==> config.mk <==
export PLATFORM = asap7
export DESIGN_NAME = gpio_modport
export DESIGN_NICKNAME = d
export VERILOG_FILES = /design/src/rtl/gpio_modport.sv
export SDC_FILE = /design/constraint.sdc
export NUM_CORES = 1
export LEC_CHECK = 0
export ABC_AREA = 1
export BUFFER_PORTS_ARGS = -buffer_cell BUFx2_ASAP7_75t_R
export CORE_AREA = 2 2 23.7 13.1
export CORNER = BC
export CTS_BUF_LIST = BUFx16f_ASAP7_75t_R
export DETAILED_ROUTE_END_ITERATION = 8
export DIE_AREA = 0 0 25.7 15.1
export SYNTH_ARGS = -nofsm -noshare
export SYNTH_HDL_FRONTEND = slang
export SYNTH_SLANG_ARGS = --single-unit
==> constraint.sdc <==
# times in ps, capacitances in fF
create_clock -name clk -period 310 [get_ports clk]
set_input_delay 93 -clock clk [delete_from_list [all_inputs] [get_ports clk]]
set_output_delay 93 -clock clk [all_outputs]
set_load 5 [all_outputs]
==> src/rtl/gpio_modport.sv <==
// GPIO input capture: polarity-corrects the pin vector, registers it, flags
// per-bit rising/falling edges and keeps a saturating count of changed captures.
module gpio_modport #(
  parameter int WIDTH = 32,
  parameter int CNT_W = 16
) (
  input  logic             clk,
  input  logic             rst,
  input  logic [WIDTH-1:0] gpio_pin,
  input  logic [WIDTH-1:0] invert_mask,
  input  logic             hold,
  input  logic             clr_count,
  output logic [WIDTH-1:0] gpio_pin_passive,
  output logic [WIDTH-1:0] rise,
  output logic [WIDTH-1:0] fall,
  output logic             changed,
  output logic [CNT_W-1:0] change_count
);

  logic [WIDTH-1:0] passive_q, passive_d;
  logic [WIDTH-1:0] rise_q, rise_d;
  logic [WIDTH-1:0] fall_q, fall_d;
  logic             changed_q, changed_d;
  logic [CNT_W-1:0] count_q, count_d;
  logic [WIDTH-1:0] cur;
  logic             diff;

  // The mask is applied before comparison, so a mask change alone is a pin change.
  assign cur  = gpio_pin ^ invert_mask;
  assign diff = |(cur ^ passive_q);

  always_comb begin
    passive_d = passive_q;
    rise_d    = '0;
    fall_d    = '0;
    changed_d = 1'b0;
    count_d   = count_q;
    if (!hold) begin
      passive_d = cur;
      rise_d    = cur & ~passive_q;
      fall_d    = passive_q & ~cur;
      changed_d = diff;
      if (diff && (count_q != {CNT_W{1'b1}})) begin
        count_d = count_q + 1'b1;
      end
    end
    // Clear wins over a simultaneous increment.
    if (clr_count) begin
      count_d = '0;
    end
  end

  always_ff @(posedge clk) begin
    if (rst) begin
      passive_q <= '0;
      rise_q    <= '0;
      fall_q    <= '0;
      changed_q <= 1'b0;
      count_q   <= '0;
    end else begin
      passive_q <= passive_d;
      rise_q    <= rise_d;
      fall_q    <= fall_d;
      changed_q <= changed_d;
      count_q   <= count_d;
    end
  end

  assign gpio_pin_passive = passive_q;
  assign rise             = rise_q;
  assign fall             = fall_q;
  assign changed          = changed_q;
  assign change_count     = count_q;

endmodule

### After elaboration in Yosys (flattened, before gate mapping)

Cells that the tools add are included.

* memory bits (writable): 0
* bits of input ports: 68
* memories: 0
* latch bits: 0
* memory bits (read-only): 0
* output and inout port bits: 113
* bits in registers: 113
* word-level logic and storage cells: 19

* magnitude comparators: 0
* shift-type cells: 0
* multipliers: 0
* bitwise gates (word level): 7
* divide/modulo/power cells: 0
* reductions and logical operators: 5
* multiplexer cells: 0
* equality and inequality tests: 1
* add/subtract/negate cells: 1

Operators with widths (count)
* $and 32x32->32: 2
* $not 32->32: 2
* $xor 32x32->32: 2
* $reduce_or 32->1: 1
* $add 16x1->16 const B: 1
* $ne 16x16->1 const B: 1
* $reduce_or 2->1: 2
* $reduce_and 2->1: 1
* $logic_and 1x1->1: 1
* $not 1->1: 1

### Longest topological paths before layout

Gate-level depths: netlist (run 1).

* depth in word-level cells: 5
* mapped depth: 11
* gate-level depth less buffers: 11

### Worst setup path before layout (run 1)

No wires, ideal clock.

* kind: input port to flip-flop
* start point: input invert_mask[0]
* end point: register count_q[11] (netlist: change_count[11])
* library setup time: 13.9 ps
* arrival: 247.6 ps
* stages: 10
* required time: 296.1 ps
* path slack: 48.6 ps
* buffers on the path: 1
* path through: XOR2x2 > XOR2x2 > NAND2x1 > NOR2x1 > NAND2x1 > NOR2x1 > AOI21x1 > BUFx6f > NAND2x1 > AOI21x1

* word-level cells in the longest chain between the ends: 5

RTL lines
* start, declared: RTL line 10 `input logic [WIDTH-1:0] invert_mask,`
* $xor 32x32->32: RTL line 29 `assign cur = gpio_pin ^ invert_mask;`
* $xor 32x32->32: RTL line 30 `assign diff = |(cur ^ passive_q);`
* $reduce_or 32->1: RTL line 30
* $logic_and 1x1->1: RTL line 43 `if (diff && (count_q != {CNT_W{1'b1}})) begin`
* $reduce_and 2->1 (no source line)
* end signal, assigned: RTL line 65 `count_q <= count_d;`
* end, declared: RTL line 24 `logic [CNT_W-1:0] count_q, count_d;`

Every way passes these cells.
A chain may end at the register's enable or synchronous reset.

### Final worst setup path (run 1)

* start point: input invert_mask[0]
* end point: register count_q[5] (netlist: change_count[5])

The elaborated chain is that of the path after synthesis.

==> key figures, run 1 <==
Detailed routing
  • Final antenna-violating net count: 0
  • Remaining DRCs: 0
  • DR WL M3: 981 um
  • Routed via count: 6,181
  • Post-Route WL: between 2000 and 2500 um
  • Wl on M2: ~760 um
  • Routed length per placed instance: about 2.0 um
  • Wire length on M4: 161 um
  • Total iterations of the first detailed-routing run: 2
  • DR iter-0 viols: 80
  • Detailed-route vias per instance: 6.001

STA
  • Setup total negative slack: 0 ps
  • Count of final hold-check violations: 0
  • Clock period minus worst slack: 242.2 ps
  • Pin slew with the least headroom to its limit: 102.7 ps
  • Worst slew margin: between 60% and 70%
  • Unrepaired setup endpoints after global routing: false
  • Worst-case clock skew: between 4 and 5 ps
  • Max frequency: 4.128 GHz
  • Setup-failing EPs final: 0
  • Number of pins exceeding their max-slew limit in the final report: 0
  • Final period utilization: 78.14%

Place
  • I/O Buffers: between 150 and 200
  • Placed cell area: around 110 sq um
  • Detailed placer's ending HPWL: between 1500 and 2000 um
  • Final RePlAce weighted congestion: between 0.5 and 0.6

Power
  • Pleak: ~77 nW
  • P per Cell Area: around 16,000 nW/um^2
  • Total Power: about 0.0018 W
  • Worst ir drop on vdd: about 0.0075 V

Run status
  • Outcome: complete, no violations

Critical path
  • Total buffers and inverters traversed by the critical path: 2
  • Origin of the critical flop-to-flop path: change_count[0]$_SDFFE_PP0P_
  • Critical-path top delay cell: XOR2x2
  • Levels on crit path: 11
  • Critical path startpoint category: input pin
  • Most frequent CP cell: NAND2x1
  • Number of cell instances on the worst register-to-register path: 9
  • Slowest cell delay on critical path: a little over 30 ps
  • Endpoint type of the worst setup path: flop
  • Kind of critical path: input pin to flop
  • Max FO, Critical Path: 15
  • Data required, critical path: about 340 ps
  • Critical path, cell by cell: BUFx2 -> XOR2x2 -> XOR2x2 -> NAND2x1 -> NOR2x1 -> NAND2x1 -> NOR2x1 -> AOI21x1 -> BUFx3 -> NAND2x1 -> AOI21x1
  • Data arrival time of the critical path: 272 ps
  • CP top delay family: simple AND/OR/NAND/NOR gates
  • Startpoint of the most critical setup path: invert_mask[0]

Finish
  • Final antenna diode count: 0
  • Register area: 32.95 sq um
  • Share of the core filled with cells in the final layout: around 49%
  • Highest-count cells in the layout ignoring fill and taps: BUFx2 (180), NOR2x1 (139), INVx1 (114)
  • Layout fillers: about 1.3k
  • Commonest non-fill, non-tap cell in the layout: BUFx2
  • Fraction of layout cells with a size suffix above 1: a little under half
  • Finished Cell Area: between 100 and 150 sq um
  • Multi-input gate area in the final layout: about 53 sq um
  • NumNets Final: just over 1k
  • Synthesis-to-layout area growth: 22.88%

Global route
  • Largest net degree at the start of global routing: 33
  • First-pass GRT wire length: ~3100 um
  • Congestion Overflow GR: 0
  • Global routing usage summed across all routing layers: under 10%
  • Via count of the first global-routing pass: just over 6k

Clock network
  • CTS Sinks: 113
  • Hold buffers post-CTS: 0
  • Post-CTS resize count: 0
  • TritonCTS clock tree: built
  • Clock Tree Buf Depth: 2
  • Clock Latency Late Sink: ~47 ps
  • Clock slew at the register clock pins of the worst setup and hold paths: 8 ps
  • Number of buffers created by CTS: 17
  • Postcts setup bufs: 0
  • Root cell of the clock tree: BUFx16f
  • Depth of the CTS H-tree: 4

Synthesis
  • Top cell type's share of synthesized area: 35.51%
  • Cells taking the most area after synthesis: DFFHQNx1 (36%), XOR2x2 (18%), NOR2x1 (13%)
  • Yosys Warn Count: 1
  • Mean area per synthesized cell: ~0.12 sq um
  • Yosys cell types: 19
  • Syn Inst Count: around 750
  • Mapped Area: 92.79 sq um
  • Seq/Total Area, Yosys: a little over a third
  • #FFs+latches synth: approximately 110
  • Mapped Nets: 817
  • Top cell type by total area after synthesis: DFFHQNx1

Die
  • FP Rows: 40
  • I/O pin count: between 150 and 200
  • Die span in y: ~15 um
  • Initial core utilization: roughly two fifths
  • Chip width: 25.70 um
  • Die Footprint: 388.1 sq um
  • Area of the core: around 230 sq um

Worst hold path
  • Startpoint of the worst hold path: change_count[15]$_SDFFE_PP0P_
  • Cell depth of the worst min-delay path: 1
  • Hold Crit Class: flop to flop

Run
  • Max-Cap Viols: 0
registers in the layout, summed over array words and instances, names as in the netlist:
register          count
rise                 32
gpio_pin_passive     32
fall                 32
change_count         16
changed               1
layout make-up:
cell class	instances	share of cell area, %
Clock inverter	12	0.5882
Clock buffer	18	5.064
Multi-Input combinational cell	495	46.25
Inverter	122	4.872
Timing Repair Buffer	190	12.28
Sequential cell	113	28.90
Tap cell	80	2.046
power breakdown:
group	internal (W)	switching, W	total (W)
clock	0.000539	0.000273	0.000812
combinational	0.000203	0.000223	0.000426
sequential	0.000586	0.0000244	0.000610
cells by family after synthesis:
logic type	after synthesis	synth area share [%]
AOI/OAI and AO/OA	84	9.522
xor gates and xnor gates	107	18.51
buffers and inverters	141	7.652
DFF	113	35.51
and+or+nand+nor	304	28.80
metal layers:
layer / vias to the layer above / share of wire, % / GRT usage [%]
M3: 298 / 48 / 13.33
M2: 3147 / 37 / 12.30
M5: 0 / 7.1 / 2.923
M6: 0 / 0 / 0
M4: 149 / 7.9 / 3.070
M7: - / 0 / 0
M1: 2587 / - / -
cell usage after synthesis:
library cell	count
DFFHQNx1	113
INVx5	1
AOI21x1	13
BUFx3	1
BUFx6f	2
AO21x1	1
OAI21x1	6
AND2x2	41
NOR2x1	139
INVx2	11
OA21x2	64
AND3x1	9
NAND2x1	113
NAND2x2	1
BUFx2	16
XOR2x2	106
XOR2x1	1
NOR3x1	1
INVx1	110
path summary, 6_finish.rpt:
path                                                       to  slack, ps
worst max register to register   change_count[9]$_SDFFE_PP0P_         85
worst max-delay path             change_count[5]$_SDFFE_PP0P_         68
worst min-delay path            change_count[15]$_SDFFE_PP0P_         37
worst min register to register  change_count[15]$_SDFFE_PP0P_         37
metrics by stage:
stage	hold WS, ps	std cells	worst slack, ps
after floorplan	35.26	749	48.55
after global placement	36.70	1000	23.14
after detailed placement	36.78	1000	23.36
after CTS	36.99	1030	70.03
after global routing	38.38	1030	59.97
final	36.68	1030	67.76
No activity file was read; power rests on OpenSTA's default activity.
==> run 2, diff against run 1 <==
==> constraint.sdc (replaced) <==
# times in ps, capacitances in fF
create_clock -name clk -period 230 [get_ports clk]
set_input_delay 69 -clock clk [delete_from_list [all_inputs] [get_ports clk]]
set_output_delay 69 -clock clk [all_outputs]
set_load 5 [all_outputs]
==> run 2 against run 1 <==
Non-clock buffer count increased by 71. First-iteration DRC count down 60%. Hold slack better by 1.1 ps. Largest power group unchanged. Register-to-register slack worse by 61 ps.
==> key figures, run 2 (same netlist as run 1, synthesis figures left out) <==
Run status
  • Outcome: complete, no violations (unchanged)

Finish
  • Register area: 32.95 sq um (unchanged)
  • Share of the core filled with cells in the final layout: 51.51% (was 48.88%)
  • NumNets Final: 1,078 (was 1,007)
  • Fraction of layout cells with a size suffix above 1: 50.24% (was 46.32%)
  • Finished Cell Area: 120.2 sq um (was 114.0 sq um)
  • Highest-count cells in the layout ignoring fill and taps: BUFx2 (180), NOR2x1 (139), NAND2x1 (113), DFFHQNx1 (113), INVx1 (112) (was BUFx2 (180), NOR2x1 (139), INVx1 (114))
  • Synthesis-to-layout area growth: 29.51% (was 22.88%)
  • Commonest non-fill, non-tap cell in the layout: BUFx2 (unchanged)
  • Multi-input gate area in the final layout: 52.74 sq um (unchanged)
  • Layout fillers: 1,264 (was 1,274)
  • Final antenna diode count: 0 (unchanged)

Critical path
  • Kind of critical path: flop to output pin (was input pin to flop)
  • Slowest cell delay on critical path: 47 ps (was 30 ps)
  • Max FO, Critical Path: 4 (was 15)
  • Origin of the critical flop-to-flop path: gpio_pin_passive[5]$_SDFFE_PP0N_ (was change_count[0]$_SDFFE_PP0P_)
  • Data arrival time of the critical path: 138 ps (was 272 ps)
  • Critical path, cell by cell: INVx1 -> BUFx2 (was BUFx2 -> XOR2x2 -> XOR2x2 -> NAND2x1 -> NOR2x1 -> NAND2x1 -> NOR2x1 -> AOI21x1 -> BUFx3 -> NAND2x1 -> AOI21x1)
  • Reg-to-Reg End: change_count[7]$_SDFFE_PP0P_ (was change_count[9]$_SDFFE_PP0P_)
  • Flop2flop setup slack: 25 ps (was 85 ps)
  • Startpoint of the most critical setup path: gpio_pin_passive[1]$_SDFFE_PP0N_ (was invert_mask[0])
  • Data required, critical path: 161 ps (was 340 ps)
  • Endpoint type of the worst setup path: output pin (was flop)
  • Critical path startpoint category: flop (was input pin)
  • Number of cell instances on the worst register-to-register path: 10 (was 9)
  • Critical-path top delay cell: DFFHQNx1 (was XOR2x2)
  • CP top delay family: flip-flops (was simple AND/OR/NAND/NOR gates)
  • Total buffers and inverters traversed by the critical path: 2 (unchanged)

STA
  • Max frequency: roughly 4.8 GHz
  • Number of pins exceeding their max-slew limit in the final report: 0 (unchanged)
  • Setup total negative slack: 0 ps (unchanged)
  • Final worst slack: 22.93 ps (was 67.76 ps)
  • Count of final hold-check violations: 0 (unchanged)
  • Unrepaired setup endpoints after global routing: false (unchanged)
  • Final period utilization: 90.03%
  • Worst slew margin: 78.70% (was 67.89%)
  • Setup-failing EPs final: 0 (unchanged)
  • Pin slew with the least headroom to its limit: 68.15 ps (was 102.7 ps)
  • Clock period minus worst slack: a little over 200 ps
  • Worst-case clock skew: 4.542 ps (was 4.310 ps)

Detailed routing
  • Routed via count: 6,523 (was 6,181)
  • Final antenna-violating net count: 0 (unchanged)
  • Total iterations of the first detailed-routing run: 3 (was 2)
  • Post-Route WL: 2140 um (was 2049 um)
  • DR iter-0 viols: 32 (was 80)
  • Routed length per placed instance: 1.944 um (was 1.989 um)
  • Detailed-route vias per instance: 5.925 (was 6.001)
  • Remaining DRCs: 0 (unchanged)

Global route
  • Global routing usage summed across all routing layers: 6.749% (was 6.471%)
  • Global-route track usage on M3: 12.80% (was 13.33%)
  • Largest net degree at the start of global routing: 33 (unchanged)
  • Congestion Overflow GR: 0 (unchanged)
  • GRT busiest layer: M2 (was M3)
  • Via count of the first global-routing pass: 6,393 (was 6,115)
  • First-pass GRT wire length: 3297 um (was 3141 um)
  • Fraction of M4 tracks used by global routing: 2.845% (was 3.070%)
  • Global routing M2 resource utilization: 14.06% (was 12.30%)

Die
  • I/O pin count: 181 (unchanged)
  • Die span in y: 15.10 um (unchanged)
  • Die Footprint: 388.1 sq um (unchanged)
  • FP Rows: 40 (unchanged)
  • Initial core utilization: 39.77% (unchanged)
  • Area of the core: 233.3 sq um (unchanged)
  • Chip width: 25.70 um (unchanged)

Place
  • Final RePlAce weighted congestion: 0.5454 (was 0.5362)
  • Detailed placer's ending HPWL: 1763 um (was 1669 um)
  • I/O Buffers: 180 (unchanged)
  • Dpl ws: -19.63 ps (was 23.36 ps)
  • Placed cell area: 114.0 sq um (was 107.6 sq um)

Clock network
  • CTS Sinks: 113 (unchanged)
  • TritonCTS clock tree: built (unchanged)
  • Number of buffers created by CTS: 17 (unchanged)
  • Clock slew at the register clock pins of the worst setup and hold paths: 9 ps (was 8 ps)
  • Postcts setup bufs: 0 (unchanged)
  • Clock Latency Late Sink: 47 ps (about the same)
  • Post-CTS resize count: 0 (unchanged)
  • Depth of the CTS H-tree: 4 (unchanged)
  • Clock Tree Buf Depth: 2 (unchanged)
  • Hold buffers post-CTS: 0 (unchanged)
  • Root cell of the clock tree: BUFx16f (unchanged)

Power
  • P per Cell Area: 21,080 nW/um^2 (was 16,210 nW/um^2)
  • Pleak: 81.74 nW (was 76.72 nW)
  • Worst ir drop on vdd: 0.008749 V (was 0.007513 V)

Worst hold path
  • Startpoint of the worst hold path: change_count[15]$_SDFFE_PP0P_ (unchanged)
  • Cell depth of the worst min-delay path: 1 (unchanged)
  • Hold Crit Class: flop to flop (unchanged)
  • Hold EP: change_count[15]$_SDFFE_PP0P_ (unchanged)

Run
  • Max-Cap Viols: 0 (unchanged)
-- run 2: cell count changes in the layout (fill, tap and decap cells not counted) --
cell | previous run | this run
BUFx3 | 10 | 78
INVx1 | 114 | 112
BUFx16f | 18 | 17
INVx2 | 17 | 20
BUFx6f | 0 | 3
-- run 2: worst max-delay path by stage --
stage | end | slack [ps] | cells past startpoint
2_1_floorplan | change_count[11]$_SDFFE_PP0P_ | -7 | 10
3_3_place_gp | change_count[14]$_SDFFE_PP0P_ | -19 | 11
3_5_place_dp | change_count[8]$_SDFFE_PP0P_ | -20 | 11
4_1_cts | gpio_pin_passive[5] | 19 | 2
5_1_grt | change_count[7]$_SDFFE_PP0P_ | 16 | 10
6_report | gpio_pin_passive[1] | 23 | 2
-- run 2: power breakdown --
group | internal [W] | switching [W] | leakage [nW]
combinational | 0.000335 | 0.000319 | 57.4
sequential | 0.000789 | 0.0000325 | 18.4
clock | 0.000689 | 0.000369 | 5.97
total | 0.00181 | 0.000721 | 81.7
-- run 2: metrics by stage --
| stage | instances | total power [W] | hold WS (ps) |
|---|---|---|---|
| floorplan | 749 | 0.001314 | 35.26 |
| detailed placement | 1071 | 0.001498 | 37.28 |
| global placement | 1071 | 0.001496 | 36.47 |
| global route | 1101 | 0.002608 | 38.47 |
| CTS | 1101 | 0.002556 | 37.51 |
| finish | 1101 | 0.002534 | 37.81 |
-- run 2: final cells by class --
class / count / area share [%]
repair buffers: 261 / 16.96
flip-flops and latches: 113 / 27.42
inverters: 122 / 4.623
multi-input cells: 495 / 43.89
clock buffers: 17 / 4.538
clock inverters: 13 / 0.6309
well taps: 80 / 1.941
-- run 2: per-layer routing --
metal / share of wire (%) / vias to the layer above / routed length [um]
M1: - / 2729 / -
M4: 7.0 / 161 / 149
M2: 40 / 3347 / 866
M7: 0 / - / 0
M3: 44 / 284 / 950
M5: 8.1 / 2 / 173
M6: 0 / 0 / 0
